## config.mk

```make
export PLATFORM = asap7
export DESIGN_NAME = letc_core_dmss_port_arbiter
export DESIGN_NICKNAME = d
export VERILOG_FILES = /design/src/rtl/letc_core_pkg.sv /design/src/rtl/letc_core_dmss_id_fifo.sv /design/src/rtl/letc_core_dmss_port_arbiter.sv
export SDC_FILE = /design/constraint.sdc
export NUM_CORES = 1
export LEC_CHECK = 0
export BUFFER_PORTS_ARGS = -buffer_cell BUFx3_ASAP7_75t_R
export CAP_MARGIN = 10
export CORE_UTILIZATION = 30
export CORNER = BC
export DETAILED_ROUTE_END_ITERATION = 10
export GPL_TIMING_DRIVEN = 0
export PLACE_DENSITY = 0.72
export SKIP_CTS_REPAIR_TIMING = 1
export SYNTH_ARGS = -nofsm -noshare
export SYNTH_HDL_FRONTEND = slang
export SYNTH_HIERARCHICAL = 1
export SYNTH_MINIMUM_KEEP_SIZE = 0
export SYNTH_SLANG_ARGS = --single-unit
export TNS_END_PERCENT = 10
```

## constraint.sdc

```tcl
# times in ps, capacitances in fF
create_clock -name clk -period 590 [get_ports clk]
set_input_delay 88.5 -clock clk [delete_from_list [all_inputs] [get_ports clk]]
set_output_delay 88.5 -clock clk [all_outputs]
set_load 1 [all_outputs]
```

## src/rtl/letc_core_pkg.sv

```systemverilog
// Shared DMSS port types and small elaboration helpers for the LETC core memory path.
package letc_core_pkg;

  localparam int unsigned DmssAddrW = 32;
  localparam int unsigned DmssDataW = 32;
  localparam int unsigned DmssStrbW = DmssDataW / 8;

  typedef struct packed {
    logic [DmssAddrW-1:0] addr;
    logic                 we;
    logic [DmssDataW-1:0] wdata;
    logic [DmssStrbW-1:0] wstrb;
  } dmss_req_s;

  typedef struct packed {
    logic [DmssDataW-1:0] rdata;
    logic                 err;
  } dmss_rsp_s;

  // Index width that never collapses to zero bits.
  function automatic int unsigned idx_w(input int unsigned n);
    return (n > 1) ? $clog2(n) : 1;
  endfunction

endpackage

```

## src/rtl/letc_core_dmss_id_fifo.sv

```systemverilog
// In-order FIFO of requester IDs for issued-but-unanswered DMSS requests.
module letc_core_dmss_id_fifo
  import letc_core_pkg::*;
#(
  parameter int unsigned DEPTH = 2,
  parameter int unsigned WIDTH = 1
) (
  input  logic             clk,
  input  logic             rst_n,
  input  logic             push,
  input  logic [WIDTH-1:0] wdata,
  input  logic             pop,
  output logic             full,
  output logic             empty,
  output logic [WIDTH-1:0] head
);

  localparam int unsigned PtrW = idx_w(DEPTH);
  localparam int unsigned CntW = $clog2(DEPTH + 1);

  logic [WIDTH-1:0] mem_q [DEPTH];
  logic [PtrW-1:0]  wr_ptr_q, rd_ptr_q;
  logic [CntW-1:0]  cnt_q, cnt_d;
  logic             do_push, do_pop;

  function automatic logic [PtrW-1:0] next_ptr(input logic [PtrW-1:0] p);
    return (p == PtrW'(DEPTH - 1)) ? '0 : p + 1'b1;
  endfunction

  assign full    = (cnt_q == CntW'(DEPTH));
  assign empty   = (cnt_q == '0);
  assign head    = mem_q[rd_ptr_q];
  assign do_pop  = pop && !empty;
  assign do_push = push && !full;

  always_comb begin
    cnt_d = cnt_q;
    unique case ({do_push, do_pop})
      2'b10:   cnt_d = cnt_q + 1'b1;
      2'b01:   cnt_d = cnt_q - 1'b1;
      default: cnt_d = cnt_q;
    endcase
  end

  always_ff @(posedge clk or negedge rst_n) begin
    if (!rst_n) begin
      for (int i = 0; i < int'(DEPTH); i++) mem_q[i] <= '0;
      wr_ptr_q <= '0;
      rd_ptr_q <= '0;
      cnt_q    <= '0;
    end else begin
      if (do_push) begin
        mem_q[wr_ptr_q] <= wdata;
        wr_ptr_q        <= next_ptr(wr_ptr_q);
      end
      if (do_pop) rd_ptr_q <= next_ptr(rd_ptr_q);
      cnt_q <= cnt_d;
    end
  end

endmodule

```

## src/rtl/letc_core_dmss_port_arbiter.sv

```systemverilog
// Shares the DMSS data port between requesters: fixed priority with starvation promotion,
// grant lock across stalled handshakes, and in-order response routing.
module letc_core_dmss_port_arbiter
  import letc_core_pkg::*;
#(
  parameter int unsigned NUM_REQ         = 2,
  parameter int unsigned ADDR_W          = DmssAddrW,
  parameter int unsigned DATA_W          = DmssDataW,
  parameter int unsigned MAX_OUTSTANDING = 2,
  parameter int unsigned STARVE_LIMIT    = 4
) (
  input  logic                          clk,
  input  logic                          rst_n,
  input  logic [NUM_REQ-1:0]            req_valid,
  output logic [NUM_REQ-1:0]            req_ready,
  input  logic [NUM_REQ*ADDR_W-1:0]     req_addr,
  input  logic [NUM_REQ-1:0]            req_we,
  input  logic [NUM_REQ*DATA_W-1:0]     req_wdata,
  input  logic [NUM_REQ*DATA_W/8-1:0]   req_wstrb,
  output logic [NUM_REQ-1:0]            rsp_valid,
  output logic [DATA_W-1:0]             rsp_rdata,
  output logic                          rsp_err,
  output logic                          mem_req_valid,
  input  logic                          mem_req_ready,
  output logic [ADDR_W-1:0]             mem_req_addr,
  output logic                          mem_req_we,
  output logic [DATA_W-1:0]             mem_req_wdata,
  output logic [DATA_W/8-1:0]           mem_req_wstrb,
  input  logic                          mem_rsp_valid,
  input  logic [DATA_W-1:0]             mem_rsp_rdata,
  input  logic                          mem_rsp_err,
  output logic                          proto_err
);

  localparam int unsigned StrbW = DATA_W / 8;
  localparam int unsigned IdxW  = idx_w(NUM_REQ);
  localparam int unsigned StW   = $clog2(STARVE_LIMIT + 1);

  logic [IdxW-1:0] gnt;
  logic            promoted;
  logic            issue_blocked, handshake, rsp_pop;
  logic            fifo_full, fifo_empty;
  logic [IdxW-1:0] fifo_head;
  logic            lock_q, lock_d;
  logic [IdxW-1:0] lock_idx_q, lock_idx_d;
  logic            proto_err_q, proto_err_d;
  logic [StW-1:0]  starve_q [NUM_REQ];
  logic [StW-1:0]  starve_d [NUM_REQ];

  // Promotion beats plain priority; an active lock beats both.
  always_comb begin
    gnt      = '0;
    promoted = 1'b0;
    for (int i = int'(NUM_REQ) - 1; i >= 0; i--) begin
      if (req_valid[i] && (starve_q[i] == StW'(STARVE_LIMIT))) begin
        gnt      = IdxW'(i);
        promoted = 1'b1;
      end
    end
    if (!promoted) begin
      for (int i = int'(NUM_REQ) - 1; i >= 0; i--) begin
        if (req_valid[i]) gnt = IdxW'(i);
      end
    end
    if (lock_q) gnt = lock_idx_q;
  end

  // Full is taken from registered state, so a same-cycle response cannot free a slot.
  assign issue_blocked = !rst_n || fifo_full;
  assign mem_req_valid = (|req_valid) && !issue_blocked;
  assign handshake     = mem_req_valid && mem_req_ready;
  assign req_ready     = handshake ? (NUM_REQ'(1) << gnt) : '0;

  assign mem_req_addr  = req_addr[gnt * ADDR_W +: ADDR_W];
  assign mem_req_we    = req_we[gnt];
  assign mem_req_wdata = req_wdata[gnt * DATA_W +: DATA_W];
  assign mem_req_wstrb = req_wstrb[gnt * StrbW +: StrbW];

  always_comb begin
    lock_d     = mem_req_valid && !mem_req_ready;
    lock_idx_d = lock_d ? gnt : lock_idx_q;
    for (int i = 0; i < int'(NUM_REQ); i++) begin
      if (req_valid[i] && !req_ready[i]) begin
        starve_d[i] = (starve_q[i] == StW'(STARVE_LIMIT)) ? starve_q[i] : starve_q[i] + 1'b1;
      end else begin
        starve_d[i] = '0;
      end
    end
  end

  assign rsp_pop     = mem_rsp_valid && !fifo_empty;
  assign rsp_valid   = (rst_n && rsp_pop) ? (NUM_REQ'(1) << fifo_head) : '0;
  assign rsp_rdata   = mem_rsp_rdata;
  assign rsp_err     = mem_rsp_err;
  assign proto_err_d = proto_err_q || (mem_rsp_valid && fifo_empty);
  assign proto_err   = proto_err_q;

  always_ff @(posedge clk or negedge rst_n) begin
    if (!rst_n) begin
      lock_q      <= 1'b0;
      lock_idx_q  <= '0;
      proto_err_q <= 1'b0;
      for (int i = 0; i < int'(NUM_REQ); i++) starve_q[i] <= '0;
    end else begin
      lock_q      <= lock_d;
      lock_idx_q  <= lock_idx_d;
      proto_err_q <= proto_err_d;
      for (int i = 0; i < int'(NUM_REQ); i++) starve_q[i] <= starve_d[i];
    end
  end

  letc_core_dmss_id_fifo #(
    .DEPTH (MAX_OUTSTANDING),
    .WIDTH (IdxW)
  ) u_id_fifo (
    .clk   (clk),
    .rst_n (rst_n),
    .push  (handshake),
    .wdata (gnt),
    .pop   (rsp_pop),
    .full  (fifo_full),
    .empty (fifo_empty),
    .head  (fifo_head)
  );

  lock_hold_chk: assert property (@(posedge clk) disable iff (!rst_n)
    lock_q |-> req_valid[lock_idx_q]);

endmodule

```

==> results.txt <==
status = completed
Worst R2R Start = u_id_fifo/cnt_q[0]$_DFFE_PN0P_
Starting Density = 31.2%
Slew headroom = 84.1%
Maximum Capacitance Violations = 0
CTS clock-pin slew for the worst setup and hold paths = 19 ps
register area share after synthesis = 18.7%
fillers = 567
GRT overflow = 0
largest net degree at the start of global routing = 19
Fin Clk Skew = 1.92 ps
Hold Slack = 48.6 ps
Avg Cell Area, Syn = 0.105 um^2
Hold WC Path Type = reg -> reg
Worst Hold End = proto_err$_DFF_PN0_
critical path arrival = 249 ps
Num CTS Buffers = 3
Leakage = 35.8 nW
Cell Rows = 36
DR iter-0 viols = 52
post-route ant nets = 0
Die W = 12.1 um
Final TNS setup = 0 ps
I/O Buffers = 251
synthesized instance count = 288
Worst Setup Start Kind = flop
htree depth = 1
M4 wire len = 199 um
share of cells above drive strength 1 = 73.9%
critical path required time = 501 ps
placed cell count = 624
Diodes inserted = 0
1st-pass router iterations = 4
worst skew pair latency = 31 ps
die height = 12.1 um
M3 WL = 492 um
commonest cells in the netlist = AND3x1, AO21x2, BUFx2, INVx1, DFFASRHQNx1
Critical Path End Type = output pin
largest cells by area after synthesis = AO21x2, AND3x1, DFFASRHQNx1
area grow syn2layout = 82.1%
DR vias/cell = 6.07
IO Pins = 285
final wirelength = 1.24 mm
Synthesis Warnings = 33
fmax = 2960 MHz
Power, Total = 0.319 mW
reg2reg end = u_id_fifo/mem_q[0]$_DFFE_PN0P_
Total Routing Usage GR = 9.84%
Tmin final = 338 ps
Routed M2 length = 395 um
Netlist cell types = 26
Synth top area share = 23.2%
dpl hpwl = 1.10 mm
CTS Root Cell = BUFx2
clk buf depth = 2
RePlAce Congestion = 0.571
clock sinks = 15
cells on worst reg2reg path = 11
crit-path max FO = 7
number of global-route vias before repair = 3590
max-slew violations = 0
non-filler cells, final = 628
die area = 145 um^2
Final setup viols = 0
DRC Markers = 0
CP Class = reg -> out
Worst VDD drop = 1320 uV
TritonCTS clock tree = done
Vias = 3811
final worst path period share = 57.3%
final hold vios = 0
RSZ-0062 raised after global routing = no
pwr/cell area = 5780 nW/um^2
asr flop ratio synth = 100%
Worst-Margin Slew = 50.9 ps
cell with the most instances after synthesis = AND3x1
first-pass GRT wire length = 1.88 mm
Main synth FF type = DFFASRHQNx1
hold path startpoint = proto_err$_DFF_PN0_
hold path depth = 2
reg2reg setup slack = 338 ps
synthesized flop and latch total = 15
Core Area = 97.1 um^2
routed length per placed instance = 1.97 um
final net count = 734
cell taking the most area after synthesis = AO21x2
cell area after synthesis = 30.3 um^2
==> sequential cells by signal (all words and copies together), names as in the netlist <==
register,cells
lock_q,1
starve_q,6
proto_err,1
u_id_fifo/mem_q,2
u_id_fifo/rd_ptr_q,1
lock_idx_q,1
u_id_fifo/wr_ptr_q,1
u_id_fifo/cnt_q,2
==> metrics by stage <==
| stage | worst slack (ps) | instance area, um^2 | util, % |
|---|---|---|---|
| after CTS | 251 | 55.3 | 56.9 |
| after floorplan | 311 | 30.9 | - |
| after detailed placement | 264 | 55.0 | 56.6 |
| after global placement | 265 | 55.0 | 56.6 |
| final | 252 | 55.3 | 56.9 |
| after global routing | 243 | 55.3 | 56.9 |
==> cell usage in the layout (no fill, tap or decap) <==
master / netlist / layout
AND2x2: 4 / 4
AND2x4: 1 / 1
AND3x1: 74 / 74
AND4x1: 1 / 1
AO21x1: 6 / 6
AO21x2: 69 / 69
AOI21x1: 1 / 1
BUFx2: 47 / 51
BUFx3: 2 / 253
BUFx6f: 8 / 8
DFFASRHQNx1: 15 / 15
INVx1: 19 / 19
INVx3: 1 / 1
INVx4: 1 / 1
NAND2x1: 6 / 6
NAND2x2: 1 / 1
NOR2x1: 2 / 2
OA211x2: 6 / 6
OA21x2: 7 / 7
OAI21x1: 3 / 3
OR2x2: 3 / 3
OR2x4: 1 / 1
OR3x1: 3 / 3
TIEHIx1: 2 / 15
XNOR2x2: 2 / 2
XOR2x2: 3 / 3
==> worst max path at each step <==
stage / startpoint / endpoint
6_report: u_id_fifo/cnt_q[0]$_DFFE_PN0P_ / req_ready[1]
3_3_place_gp: rst_n / req_ready[1]
5_1_grt: u_id_fifo/cnt_q[0]$_DFFE_PN0P_ / req_ready[1]
2_1_floorplan: req_valid[1] / mem_req_addr[0]
3_5_place_dp: rst_n / req_ready[1]
4_1_cts: u_id_fifo/cnt_q[0]$_DFFE_PN0P_ / req_ready[1]
==> metal layers <==
metal	part of all wire, %	up-vias	track usage (%)
M7	0	-	0
M6	0	0	0
M5	12	0	6.31
M4	16	161	4.45
M3	40	378	17.2
M2	32	1791	20.9
M1	-	1481	-
==> logic make-up after synthesis <==
logic type / share of synthesized area (%)
xor gates and xnor gates: 2.64
and+or+nand+nor: 28.2
DFF: 18.7
other: 0.288
buffers and inverters: 19.0
AOI/OAI and AO/OA: 31.1
==> area by class of cell <==
| type | instances | area [um^2] | share of cell area (%) |
|---|---|---|---|
| sequential | 15 | 5.69 | 10.3 |
| multi-input combinational | 193 | 18.8 | 34.0 |
| inverter | 21 | 0.991 | 1.79 |
| clock buffer | 4 | 0.292 | 0.528 |
| buffer | 57 | 4.77 | 8.63 |
| tie | 15 | 0.656 | 1.19 |
| timing repair buffer | 251 | 22.0 | 39.7 |
| tap | 72 | 2.10 | 3.80 |
==> where the power goes <==
part | switching (mW) | internal, mW
clock network | 0.0118 | 0.00904
logic | 0.0864 | 0.151
registers | 0.0143 | 0.0471
total | 0.112 | 0.207
==> worst max-delay path: stages (launching register included) <==
cell and delay [ps]:
DFFASRHQNx1 61, INVx4 10, OR2x2 18, INVx1 6, INVx1 5, OA211x2 26
BUFx2 17, NAND2x1 17, INVx1 22, AND2x2 21, BUFx3 12
Note: power is estimated with default switching activity, not from simulation.
